--- src/rtl/vmem_ldst_if.sv ---
`default_nettype none
// ============================================================================
// Module      : vmem_ldst_if
// Description : Bundle of the command handshake, data-memory port and VRF
//               read/write ports used by the vector load/store sequencer.
//               The sequencer binds to the slave modport; the environment
//               (control FSM, memory, VRF) binds to the master modport.
// Revision    : 1.0 - initial release
// ----------------------------------------------------------------------------
// Signals (direction as seen by the sequencer / slave):
//   start, op, vreg, base   in   command strobe, 0=load 1=store, reg, lane-0 addr
//   busy, done              out  command in flight, one-cycle completion pulse
//   mem_addr, mem_wdata     out  data-memory address and store byte
//   mem_we                  out  data-memory write enable
//   mem_rdata               in   synchronous-read byte (valid cycle after addr)
//   vreg_sel                out  VRF read select
//   vdata_in                in   VRF asynchronous read data
//   vregw, vdataw, VRFWrite out  VRF write select, data and enable
// ============================================================================
interface vmem_ldst_if #(
    parameter int ADDR_W = 8
);
    logic              start;
    logic              op;
    logic [1:0]        vreg;
    logic [ADDR_W-1:0] base;
    logic              busy;
    logic              done;
    logic [ADDR_W-1:0] mem_addr;
    logic [7:0]        mem_wdata;
    logic              mem_we;
    logic [7:0]        mem_rdata;
    logic [1:0]        vreg_sel;
    logic [31:0]       vdata_in;
    logic [1:0]        vregw;
    logic [31:0]       vdataw;
    logic              VRFWrite;

    modport slave (
        input  start, op, vreg, base, mem_rdata, vdata_in,
        output busy, done, mem_addr, mem_wdata, mem_we,
               vreg_sel, vregw, vdataw, VRFWrite
    );

    modport master (
        output start, op, vreg, base, mem_rdata, vdata_in,
        input  busy, done, mem_addr, mem_wdata, mem_we,
               vreg_sel, vregw, vdataw, VRFWrite
    );
endinterface
`default_nettype wire

--- src/rtl/vmem_ldst.sv ---
`default_nettype none
// ============================================================================
// Module      : vmem_ldst
// Description : Vector load/store sequencer. Moves a 32-bit vector between one
//               VRF register and four consecutive bytes of the 8-bit data
//               memory (lane k at base+k, little-endian, address wraps).
//               A load fetches four bytes and writes the packed word into the
//               VRF; a store snapshots the register at acceptance and writes
//               its four lanes to memory.
// Revision    : 1.0 - initial release
// ----------------------------------------------------------------------------
// Ports:
//   clock   in   all state updates on the rising edge
//   reset   in   synchronous, active-high
//   bus     slave modport of vmem_ldst_if (command, memory and VRF ports)
// Configuration macro:
//   VMEM_STORE_EN  defined   : loads and stores
//                  undefined : loads only; store commands are ignored,
//                              mem_we/mem_wdata/vreg_sel tied to 0
// ============================================================================
module vmem_ldst #(
    parameter int ADDR_W = 8
) (
    input wire        clock,
    input wire        reset,
    vmem_ldst_if.slave bus
);

`ifdef VMEM_STORE_EN
    typedef enum logic [2:0] {
        S_IDLE  = 3'd0,
        S_LOAD  = 3'd1,
        S_LCAP  = 3'd2,
        S_LWB   = 3'd3,
        S_STORE = 3'd4,
        S_SDONE = 3'd5
    } state_t;
`else
    typedef enum logic [1:0] {
        S_IDLE  = 2'd0,
        S_LOAD  = 2'd1,
        S_LCAP  = 2'd2,
        S_LWB   = 2'd3
    } state_t;
`endif

    state_t            state_q;
    logic [1:0]        k_q;
    logic [1:0]        vreg_q;
    logic [ADDR_W-1:0] base_q;
    logic [23:0]       lbuf_q;      // lanes 0..2 of a load; lane 3 goes straight to vdataw
    logic              busy_q;
    logic              done_q;
    logic [ADDR_W-1:0] mem_addr_q;
    logic [1:0]        vregw_q;
    logic [31:0]       vdataw_q;
    logic              vrfwrite_q;

    // Next lane index and its address; outputs are registered, so every
    // cycle presents the values computed for the following lane.
    logic [1:0]        k_d;
    logic [ADDR_W-1:0] addr_d;

    assign k_d    = k_q + 2'd1;
    assign addr_d = base_q + ADDR_W'(k_d);

`ifdef VMEM_STORE_EN
    logic [31:0]       sbuf_q;
    logic [7:0]        mem_wdata_q;
    logic              mem_we_q;
`endif

    always_ff @(posedge clock) begin
        if (reset) begin
            state_q    <= S_IDLE;
            k_q        <= 2'd0;
            vreg_q     <= 2'd0;
            base_q     <= '0;
            lbuf_q     <= 24'd0;
            busy_q     <= 1'b0;
            done_q     <= 1'b0;
            mem_addr_q <= '0;
            vregw_q    <= 2'd0;
            vdataw_q   <= 32'd0;
            vrfwrite_q <= 1'b0;
`ifdef VMEM_STORE_EN
            sbuf_q      <= 32'd0;
            mem_wdata_q <= 8'd0;
            mem_we_q    <= 1'b0;
`endif
        end else begin
            // Undriven outputs return to zero; pulses last one cycle.
            done_q     <= 1'b0;
            mem_addr_q <= '0;
            vregw_q    <= 2'd0;
            vdataw_q   <= 32'd0;
            vrfwrite_q <= 1'b0;
`ifdef VMEM_STORE_EN
            mem_wdata_q <= 8'd0;
            mem_we_q    <= 1'b0;
`endif
            case (state_q)
                S_IDLE: begin
                    if (bus.start && !bus.op) begin
                        vreg_q     <= bus.vreg;
                        base_q     <= bus.base;
                        k_q        <= 2'd0;
                        busy_q     <= 1'b1;
                        mem_addr_q <= bus.base;
                        state_q    <= S_LOAD;
                    end
`ifdef VMEM_STORE_EN
                    else if (bus.start && bus.op) begin
                        vreg_q      <= bus.vreg;
                        base_q      <= bus.base;
                        k_q         <= 2'd0;
                        busy_q      <= 1'b1;
                        // Snapshot taken at the acceptance edge, so a VRF
                        // write landing on that same edge is not seen.
                        sbuf_q      <= bus.vdata_in;
                        mem_we_q    <= 1'b1;
                        mem_addr_q  <= bus.base;
                        mem_wdata_q <= bus.vdata_in[7:0];
                        state_q     <= S_STORE;
                    end
`endif
                end

                S_LOAD: begin
                    // Byte for the address presented last cycle arrives now.
                    case (k_q)
                        2'd1:    lbuf_q[7:0]   <= bus.mem_rdata;
                        2'd2:    lbuf_q[15:8]  <= bus.mem_rdata;
                        2'd3:    lbuf_q[23:16] <= bus.mem_rdata;
                        default: ;
                    endcase
                    if (k_q == 2'd3) begin
                        state_q <= S_LCAP;
                    end else begin
                        k_q        <= k_d;
                        mem_addr_q <= addr_d;
                    end
                end

                S_LCAP: begin
                    vdataw_q   <= {bus.mem_rdata, lbuf_q};
                    vregw_q    <= vreg_q;
                    vrfwrite_q <= 1'b1;
                    done_q     <= 1'b1;
                    state_q    <= S_LWB;
                end

                S_LWB: begin
                    busy_q  <= 1'b0;
                    state_q <= S_IDLE;
                end

`ifdef VMEM_STORE_EN
                S_STORE: begin
                    if (k_q == 2'd3) begin
                        done_q  <= 1'b1;
                        state_q <= S_SDONE;
                    end else begin
                        k_q         <= k_d;
                        mem_we_q    <= 1'b1;
                        mem_addr_q  <= addr_d;
                        mem_wdata_q <= sbuf_q[{k_d, 3'b000} +: 8];
                    end
                end

                S_SDONE: begin
                    busy_q  <= 1'b0;
                    state_q <= S_IDLE;
                end
`endif

                default: begin
                    busy_q  <= 1'b0;
                    state_q <= S_IDLE;
                end
            endcase
        end
    end

    assign bus.busy     = busy_q;
    assign bus.done     = done_q;
    assign bus.mem_addr = mem_addr_q;
    assign bus.vregw    = vregw_q;
    assign bus.vdataw   = vdataw_q;
    assign bus.VRFWrite = vrfwrite_q;

`ifdef VMEM_STORE_EN
    assign bus.mem_we    = mem_we_q;
    assign bus.mem_wdata = mem_wdata_q;
    // Idle: follow the command so the snapshot sees the requested register.
    assign bus.vreg_sel  = (state_q == S_IDLE) ? bus.vreg : vreg_q;
`else
    assign bus.mem_we    = 1'b0;
    assign bus.mem_wdata = 8'd0;
    assign bus.vreg_sel  = 2'd0;

    // VRF read data has no consumer in a load-only build.
    logic w_unused_vdata;
    assign w_unused_vdata = ^bus.vdata_in;
`endif

endmodule
`default_nettype wire

--- src/flat_wrapper.sv ---
// flat-port wrapper written by rule: the top's interface ports become plain ports
module vmem_ldst_flat 
#(
    parameter int ADDR_W = 8
)
  (clock, reset, bus_start, bus_op, bus_vreg, bus_base, bus_mem_rdata, bus_vdata_in, bus_busy, bus_done, bus_mem_addr, bus_mem_wdata, bus_mem_we, bus_vreg_sel, bus_vregw, bus_vdataw, bus_VRFWrite);
  vmem_ldst_if #(.ADDR_W(ADDR_W)) bus_i ();
  input wire clock;
  input wire reset;
  input wire logic [$bits(bus_i.start)-1:0] bus_start;
  input wire logic [$bits(bus_i.op)-1:0] bus_op;
  input wire logic [$bits(bus_i.vreg)-1:0] bus_vreg;
  input wire logic [$bits(bus_i.base)-1:0] bus_base;
  input wire logic [$bits(bus_i.mem_rdata)-1:0] bus_mem_rdata;
  input wire logic [$bits(bus_i.vdata_in)-1:0] bus_vdata_in;
  output wire logic [$bits(bus_i.busy)-1:0] bus_busy;
  output wire logic [$bits(bus_i.done)-1:0] bus_done;
  output wire logic [$bits(bus_i.mem_addr)-1:0] bus_mem_addr;
  output wire logic [$bits(bus_i.mem_wdata)-1:0] bus_mem_wdata;
  output wire logic [$bits(bus_i.mem_we)-1:0] bus_mem_we;
  output wire logic [$bits(bus_i.vreg_sel)-1:0] bus_vreg_sel;
  output wire logic [$bits(bus_i.vregw)-1:0] bus_vregw;
  output wire logic [$bits(bus_i.vdataw)-1:0] bus_vdataw;
  output wire logic [$bits(bus_i.VRFWrite)-1:0] bus_VRFWrite;
  assign bus_i.start = bus_start;
  assign bus_i.op = bus_op;
  assign bus_i.vreg = bus_vreg;
  assign bus_i.base = bus_base;
  assign bus_i.mem_rdata = bus_mem_rdata;
  assign bus_i.vdata_in = bus_vdata_in;
  assign bus_busy = bus_i.busy;
  assign bus_done = bus_i.done;
  assign bus_mem_addr = bus_i.mem_addr;
  assign bus_mem_wdata = bus_i.mem_wdata;
  assign bus_mem_we = bus_i.mem_we;
  assign bus_vreg_sel = bus_i.vreg_sel;
  assign bus_vregw = bus_i.vregw;
  assign bus_vdataw = bus_i.vdataw;
  assign bus_VRFWrite = bus_i.VRFWrite;
  vmem_ldst #(.ADDR_W(ADDR_W)) u_core (.clock(clock), .reset(reset), .bus(bus_i));
endmodule
--- config.mk ---
export PLATFORM = ihp-sg13g2
export DESIGN_NAME = vmem_ldst_flat
export DESIGN_NICKNAME = d
export VERILOG_FILES = /design/src/rtl/vmem_ldst_if.sv /design/src/rtl/vmem_ldst.sv /design/src/flat_wrapper.sv
export SDC_FILE = /design/constraint.sdc
export NUM_CORES = 1
export LEC_CHECK = 0
export BUFFER_PORTS_ARGS = -buffer_cell sg13g2_buf_2
export CORE_MARGIN = 25
export CORE_UTILIZATION = 47
export DETAILED_ROUTE_END_ITERATION = 6
export MAX_ROUTING_LAYER = Metal4
export PLACE_DENSITY_LB_ADDON = 0.15
export SYNTH_ARGS = -nofsm -noshare
export SYNTH_HDL_FRONTEND = slang
export SYNTH_SLANG_ARGS = --single-unit
export TNS_END_PERCENT = 5
--- constraint.sdc ---
create_clock -name clock -period 1.1 [get_ports clock]
set_clock_uncertainty 0.15 [all_clocks]
set_input_delay 0.165 -clock clock [delete_from_list [all_inputs] [get_ports clock]]
set_output_delay 0.165 -clock clock [all_outputs]
set_load 0.005 [all_outputs]
# Word-level counts from Yosys, hierarchy flattened
# Index checks and enable logic that the tools add are counted.
# W data, S select, Z words.
# word_totals
ff_bits	82
# classes
n_eq_ne	9
n_bitwise	1
add_sub_neg	2
muxes	12
n_reduce_logical	13
# ops
cell	count
$mux W8	2
$pmux W8 S2	1
$reduce_and A2 Y1	6
$add A8 B2 Y8	1
$eq A2 B2 Y1 const B	4
$mux W2	4
$pmux W2 S4	1
$eq A2 B1 Y1 const B	2
$ne A2 B1 Y1 const B	2
$pmux W2 S2	1
$reduce_bool A2 Y1	2
$reduce_and A3 Y1	1
$add A2 B1 Y2 const B	1
$logic_not A2 Y1	1
$mux W1	2
$ne A2 B2 Y1 const B	1
$pmux W1 S2	1
$reduce_or A2 Y1	1
$logic_and A1 B1 Y1	1
$logic_not A1 Y1	1
$not A1 Y1	1

# Logic depth before layout (Yosys ltp)
# Gate-level depths: netlist (run 1).
# logic_depth
ltp_word	4
mapped_depth	6
depth_no_buf	4

# Worst setup path before layout (run 1)
# OpenSTA, ideal clock, no wires.
# synth_timing
kind	reg-to-reg
from	register u_core.k_q[0]
to	register u_core.mem_addr_q[7], in the netlist u_core.bus.mem_addr[7]
arrival_ps	843
path_slack_ps	-25
path_stages_with_launch	7
period_less_slack_ps	1125
setup_ps	132
cell_sequence	dfrbpq_1 -> buf_8 -> o21ai_1 -> a221oi_1 -> buf_4 -> a21o_1 -> nand4_1
# synth_via
elab_chain_len	4
elab_cells_between_ends	5
classes_between	add/sub (2); eq/ne (1); mux (2)
# synth_rtl
item	line_no	text
start: declaration	vmem_ldst.sv:48	logic [1:0] k_q;
start signal: assignment	vmem_ldst.sv:140	k_q <= k_d;
$add A2 B1 Y2	vmem_ldst.sv:64	assign k_d = k_q + 2'd1;
$add A8 B2 Y8	vmem_ldst.sv:65	assign addr_d = base_q + ADDR_W'(k_d);
$mux W8 *	vmem_ldst.sv:137	if (k_q == 2'd3) begin
$pmux W8 S2 *	vmem_ldst.sv:102	case (state_q)
end signal: assignment	vmem_ldst.sv:109	mem_addr_q <= bus.base;
end signal: assignment	vmem_ldst.sv:141	mem_addr_q <= addr_d;
end: declaration	vmem_ldst.sv:54	logic [ADDR_W-1:0] mem_addr_q;
# Every way passes the cells marked *; elsewhere a longest branch is shown, timed or not.
# A chain may end at the register's enable or synchronous reset.

# Worst setup path in the final report (run 1)
# layout_timing
from	register u_core.base_q[0]
to	register u_core.mem_addr_q[7], in the netlist u_core.bus.mem_addr[7]
# layout_via
elab_chain_len	3
# layout_rtl
item	line_no	text
start: declaration	vmem_ldst.sv:50	logic [ADDR_W-1:0] base_q;
start signal: assignment	vmem_ldst.sv:106	base_q <= bus.base;
$add A8 B2 Y8	vmem_ldst.sv:65	
$mux W8	vmem_ldst.sv:137	
$pmux W8 S2	vmem_ldst.sv:102	
# No other way between the ends.

==> results of run 1 <==
[layout make-up]
cell class / count / area (sq um) / share of cell area
clock buffer: 17 / 391.9 / 0.04466
clock inverter: 14 / 76.20 / 0.008685
inverter: 9 / 56.25 / 0.006410
multi-input combinational: 217 / 1987 / 0.2264
sequential: 82 / 4026 / 0.4588
tie: 93 / 675.0 / 0.07692
timing repair buffer: 141 / 1562 / 0.1780
[cell families (layout without fill, tap and decap cells)]
family          count (synthesis)  in the layout
compound gates                 55             55
xor+xnor                        2              2
buf+inv                        40            181
flops                          82             82
mux                             1              1
other cells                     2             93
simple gates                  159            159
[flip-flops by register name, indices dropped and copies added, names as in the netlist, 2 cells and up]
| register | cells |
|---|---|
| u_core.vreg_q | 2 |
| u_core.lbuf_q | 24 |
| u_core.base_q | 8 |
| u_core.bus.mem_addr | 8 |
| u_core.state_q | 2 |
| u_core.bus.vdataw | 32 |
| u_core.bus.vregw | 2 |
| u_core.k_q | 2 |
[power by group]
group / internal (mW) / switching (mW)
combinational: 0.135 / 0.162
clock: 1.13 / 0.780
sequential: 4.09 / 0.0166
total: 5.36 / 0.959
[worst max-delay path, cell delays in order (launching register included)]
cell	delay [ps]
dfrbpq_2	190
o21ai_1	80
a221oi_1	140
buf_2	150
buf_1	90
a21o_1	110
nand4_1	80
[worst paths after layout]
path                                                      from  cells past startpoint                                 to  slack [ps]
worst min register to register  u_core.lbuf_q[14]$_SDFFE_PP0P_                      1   u_core.bus.vdataw[14]$_SDFF_PP0_         120
worst max register to register   u_core.base_q[0]$_SDFFE_PP0P_                      6  u_core.bus.mem_addr[7]$_SDFF_PP0_         -30
worst min-delay path                                    bus_op                      5  u_core.bus.mem_addr[1]$_SDFF_PP0_          30
worst max-delay path             u_core.base_q[0]$_SDFFE_PP0P_                      6  u_core.bus.mem_addr[7]$_SDFF_PP0_         -30
[layer usage]
metal	routed length [um]	vias to the layer above	track usage
Metal3	4718	43	0.08680
Metal2	6952	1148	0.1604
Metal5	0	-	-
Metal1	-	1538	-
Metal4	173	0	0.0009585
[timing repair]
| item | in CTS | in global routing |
|---|---|---|
| hold buffers | 19 | 0 |
| hold endpoints to repair | 50 | 0 |
| setup buffers | 2 | 0 |
| resized for setup | 8 | 22 |
| pin swaps | 2 | 12 |
| endpoints found under the setup margin | 41 | 69 |
[layout by cell type (no fill, tap or decap), types with 5 or more instances in the layout]
| cell | netlist | routed |
|---|---|---|
| and2_1 | 40 | 39 |
| dfrbpq_1 | 82 | 77 |
| nor2_1 | 5 | 5 |
| nand3_1 | 7 | 7 |
| a21oi_1 | 40 | 36 |
| dlygate4sd3_1 | 0 | 19 |
| buf_8 | 2 | 27 |
| tiehi | 1 | 82 |
| buf_2 | 4 | 79 |
| inv_1 | 8 | 21 |
| dfrbpq_2 | 0 | 5 |
| nand2_1 | 78 | 77 |
| nand4_1 | 11 | 11 |
| a21o_1 | 7 | 7 |
| buf_4 | 2 | 7 |
| buf_1 | 23 | 26 |
| tielo | 1 | 11 |
[stage by stage]
step | hold WS (ps) | utilization | worst slack, ps
6_report | 28.48 | 0.6717 | -30.23
3_3_place_gp | 108.0 | 0.5992 | -42.29
4_1_cts | 1.295 | 0.6619 | -27.37
3_5_place_dp | 110.0 | 0.5992 | -61.12
5_1_grt | 24.50 | 0.6717 | -113.9
2_1_floorplan | 101.5 | - | -10.72
==> metrics.txt, run 1 <==
failing checks=max-fanout violations, negative setup slack; post-route ant nets=0; worst-skew pair later-pin latency=340 ps; setup ws final=-30.23 ps; initial antenna violation count=0; GRT Total Usage=0.08307; # IOs=110; Initial DRC Count=107; Core ar.=13,060 sq um; status=complete, but fails checks; ratio of cells with drive above 1 in the final layout=0.2356; leading area contributor after synthesis=dfrbpq_1; area post-placement=7827 sq um; Initial Util=0.4818; Simple-Gate Fraction of Synth Area=0.2133; min Tclk post-route=1130 ps; top post-synthesis cells by area=dfrbpq_1, nand2_1, a21oi_1, and2_1, buf_1; dpl cells=522; max_cap viols=0; Yosys reg bits=82; first-pass GRT wire length=18.84 mm; clk root buf=buf_4; Worst Hold Class=in2reg; most frequent cell after synthesis=dfrbpq_1; unrepaired setup endpoints after global routing=yes; Port Buffer Count=66; Main synth FF type=dfrbpq_1; fmax=0.8848 GHz; chip width=165.7 um; Cell Area, Synth=6294 sq um; final cycle utilization of the critical path=1.027; Setup violations, final=5; row count=30; Synth top area share=0.6382; fill count=638; post-DP HPWL=9.002 mm; gpl congestion=0.6200; Area Overhead vs Synth=39.41%; Synth warnings=1; Crit Path Max Fanout=8; WP data arrival=1190 ps; Chip Height=165.7 um; sequential fraction of the synthesis area=0.6382; worst slew pin tran=192.5 ps; overall power=6.315 mW; top post-synthesis cells by count=dfrbpq_1, nand2_1, a21oi_1, and2_1, buf_1; fin cells=573; drc violations=0; nature of the critical path startpoint=register; Initial DRT Pass Iterations=4; buffers from clock root to sink, at most=2; largest family of logic cells by synthesized area=simple AND/OR/NAND/NOR gates; die area=27,460 sq um; n_diodes=0; critical path type=reg2reg; final wirelength=11.84 mm; vias per std cell=4.763; LEAKAGE=324.5 nW; WP data required=1160 ps; largest net degree at the start of global routing=17; Tap Count=0; fin nets=615; Final TNS setup=-127.1 ps; power density over the cells=719.8 nW/um^2; CTS H-tree lvls=4; max_slew headroom=0.9232; crit end category=register; Slew Viols, Final=0; WL/cell=20.67 um; Clock Sinks=82; Gate Count Post-Synth=341; post-route design area=8774 sq um; Compound-Gate Fraction of Synth Area=0.08560; max-fanout violation count=1; CTS buffer count=17; vias in the first global route=2,916; synth unique cells=29; CTS tree=built; Fin. Hold Viols=0; post-synthesis area per instance=18.46 sq um; clock slew at reported path FFs=40 ps; xor and xnor fraction of the mapped netlist area=0.004612; Peak VDD IR=0.01617 V; grt ovf=0; multiplexer share of the synthesized area=0.002883; Vias=2,729
Power figures use the tool's default switching activity.
==> inputs of run 2 (changes only) <==
--- a/config.mk
+++ b/config.mk
@@ -6,11 +6,12 @@
 export NUM_CORES = 1
 export LEC_CHECK = 0
 export BUFFER_PORTS_ARGS = -buffer_cell sg13g2_buf_2
-export CORE_MARGIN = 25
+export CORE_MARGIN = 18
 export CORE_UTILIZATION = 47
 export DETAILED_ROUTE_END_ITERATION = 6
 export MAX_ROUTING_LAYER = Metal4
 export PLACE_DENSITY_LB_ADDON = 0.15
+export RECOVER_POWER = 100
 export SYNTH_ARGS = -nofsm -noshare
 export SYNTH_HDL_FRONTEND = slang
 export SYNTH_SLANG_ARGS = --single-unit
==> run 2 against run 1 <==
  * The flow still finishes with violations (max-fanout violations, negative setup slack)
  * Via count grew 1.6%
  * Global-route usage grew 1.2 points
  * Sequential share of layout area grew 0.58 points
  * Non-clock buffer count grew 3
  * First-iteration DRC count grew 30%
  * Die area shrank 16%
  * Critical path type unchanged
  * Worst hold slack lost 12 ps
  * Combinational power is essentially flat
  * Register-to-register slack lost 60 ps
  * Count of clock-buffer cells in the layout is the same
  * Sequential power is essentially flat
  * Largest cell class unchanged
==> metrics.txt, run 2 (same netlist as run 1, synthesis figures left out) <==
clk root buf=buf_4; Initial DRT Pass Iterations=4 (unchanged); Crit Path Max Fanout=6 (-2); power density over the cells=727.9 nW/um^2 (+1.1%); Tap Count=0 (unchanged); worst slew pin tran=188.4 ps (-4.069 ps); Worst Hold Class=in2reg; critical path type=reg2reg; setup ws final=-93.41 ps (-63.18 ps); most frequent cells in the layout=tiehi, dfrbpq_1, nand2_1; max-fanout violation count=1 (unchanged); Initial Util=0.4818 (unchanged); dpl cells=521 (-0.19%); switching pwr=0.9526 mW (-0.67%); sequential share of power=0.650 (about the same); Chip Height=151.7 um (-8.4%); Initial DRC Count=139 (+30%); max reg flops=32 (unchanged); WP data required=1170 ps (about the same); CTS H-tree lvls=4 (unchanged); row count=30 (unchanged); max_slew headroom=0.9249 (+0.001623); Metal2 usage=0.1814 (+0.02099); ratio of cells with drive above 1 in the final layout=0.1510 (-0.08456); CP max stage delay=200 ps (about the same); highest-delay cell along the critical path=dfrbpq_2; Peak VDD IR=0.009674 V (-40%); failing checks=max-fanout violations, negative setup slack; worst-skew pair later-pin latency=330 ps (about the same); Fin. Hold Viols=0 (unchanged); crit path cell chain=o21ai_1 > a221oi_1 > buf_4 > buf_1 > xor2_1 > a21o_1; commonest non-fill, non-tap cell in the layout=tiehi; post-route ant nets=0 (unchanged); # IOs=110 (unchanged); drc violations=0 (unchanged); GRT Total Usage=0.09537 (+0.01230); initial antenna violation count=0 (unchanged); crit end category=register; status=complete, but fails checks; Pint=5.355 mW (about the same); chip width=151.7 um (-8.4%); first-pass GRT wire length=18.17 mm (-3.6%); routed wl Metal4=278 um (+61%); Core ar.=13,060 sq um (unchanged); fin cells=576 (+0.52%); final core utilization=0.6633 (-0.008334); Area Overhead vs Synth=37.68%; Metal4 usage=0 (-0.0009585); cell family with the largest share of critical-path delay=compound AO/OA/AOI/OAI gates; routed wl Metal3=4.559 mm (-3.4%); CTS tree=built; GRT busiest layer=Metal2; grt ovf=0 (unchanged); vias per std cell=4.813 (+1.0%); final wirelength=11.11 mm (-6.2%); gpl congestion=0.6768 (+9.2%); Switching Fraction=0.1510 (-0.0008472); LEAKAGE=319.9 nW (-1.4%); Port Buffer Count=66 (unchanged); final cycle utilization of the critical path=1.085 (+0.05743); Comb pwr share=0.047 (about the same); wl on Metal2=6.267 mm (-9.9%); nature of the critical path startpoint=register; Slew Viols, Final=0 (unchanged); Final TNS setup=-310.3 ps (-183.3 ps); max_cap viols=0 (unchanged); Vias=2,772 (+1.6%); CTS buffer count=17 (unchanged); n_diodes=0 (unchanged); post-DP HPWL=8.476 mm (-5.8%); min Tclk post-route=1193 ps (+63.18 ps); vias in the first global route=2,931 (+0.51%); clock power share=0.303 (about the same); Setup violations, final=6 (+1); WL/cell=19.28 um (-6.7%); unrepaired setup endpoints after global routing=yes; fin nets=618 (+0.49%); die area=23,020 sq um (-16%); clock slew at reported path FFs=30 ps (about the same); WP buf/inv=2 (unchanged); largest net degree at the start of global routing=17 (unchanged); WP data arrival=1260 ps (+70 ps); Clock Sinks=82 (unchanged); buffers from clock root to sink, at most=2 (unchanged); fmax=0.8379 GHz (-5.3%); Hold WS=16.04 ps (-12.44 ps); global routing usage on Metal3=0.1024 (+0.01565)
-- run 2: power groups by stage --
stage,Combinational [mW],Sequential [mW],Clock (mW)
5_1_grt,0.329,4.10,2.10
3_5_place_dp,0.234,4.14,0
3_3_place_gp,0.231,4.14,0
6_report,0.294,4.10,1.91
4_1_cts,0.282,4.10,1.96
2_1_floorplan,0.137,4.14,0
-- run 2: metrics by stage --
| step | cell area, sq um | power, mW | setup slack (ps) |
|---|---|---|---|
| global route | 8666 | 6.534 | -192.3 |
| CTS | 8682 | 6.348 | -57.18 |
| finish | 8666 | 6.308 | -93.41 |
| global placement | 7836 | 4.374 | -68.13 |
| detailed placement | 7836 | 4.377 | -88.07 |
| floorplan | 6955 | 4.280 | -10.72 |
-- run 2: layout make-up --
type / count / area [sq um]
Clock buffer: 17 / 391.9
Sequential cell: 82 / 4026
Multi-Input combinational cell: 217 / 1961
Tie cell: 93 / 675.0
Inverter: 9 / 58.06
Fill cell: 677 / 4398
Timing Repair Buffer: 144 / 1477
Clock inverter: 14 / 76.20
-- run 2: final timing paths --
path                            startpoint  cells after the start                           endpoint  slack (ps)
max reg2reg     u_core.k_q[0]$_SDFFE_PP0P_                      6  u_core.bus.mem_addr[2]$_SDFF_PP0_         -90
max             u_core.k_q[0]$_SDFFE_PP0P_                      6  u_core.bus.mem_addr[2]$_SDFF_PP0_         -90
min                                 bus_op                      5  u_core.bus.mem_addr[1]$_SDFF_PP0_          20
min reg2reg  u_core.vreg_q[0]$_SDFFE_PP0P_                      1     u_core.bus.vregw[0]$_SDFF_PP0_         120
-- run 2: what timing repair did --
item                       4_1_cts  5_1_grt
hold buffers                    20        0
setup buffers                    3        1
setup endpoints to repair       49       70
hold endpoints to repair        51        0
gates resized for setup         12       18
pin swaps                        6        7
cloned                           0        0
-- run 2: layer usage --
metal | vias up | share of wire
Metal5 | - | 0
Metal3 | 58 | 0.41
Metal1 | 1543 | -
Metal4 | 0 | 0.025
Metal2 | 1171 | 0.56
-- run 2: worst register-to-register path, stage delays in order, from the launching register on --
cell and delay [ps]:
dfrbpq_2 200, o21ai_1 60, a221oi_1 190, buf_4 170, buf_1 80, xor2_1 110, a21o_1 120
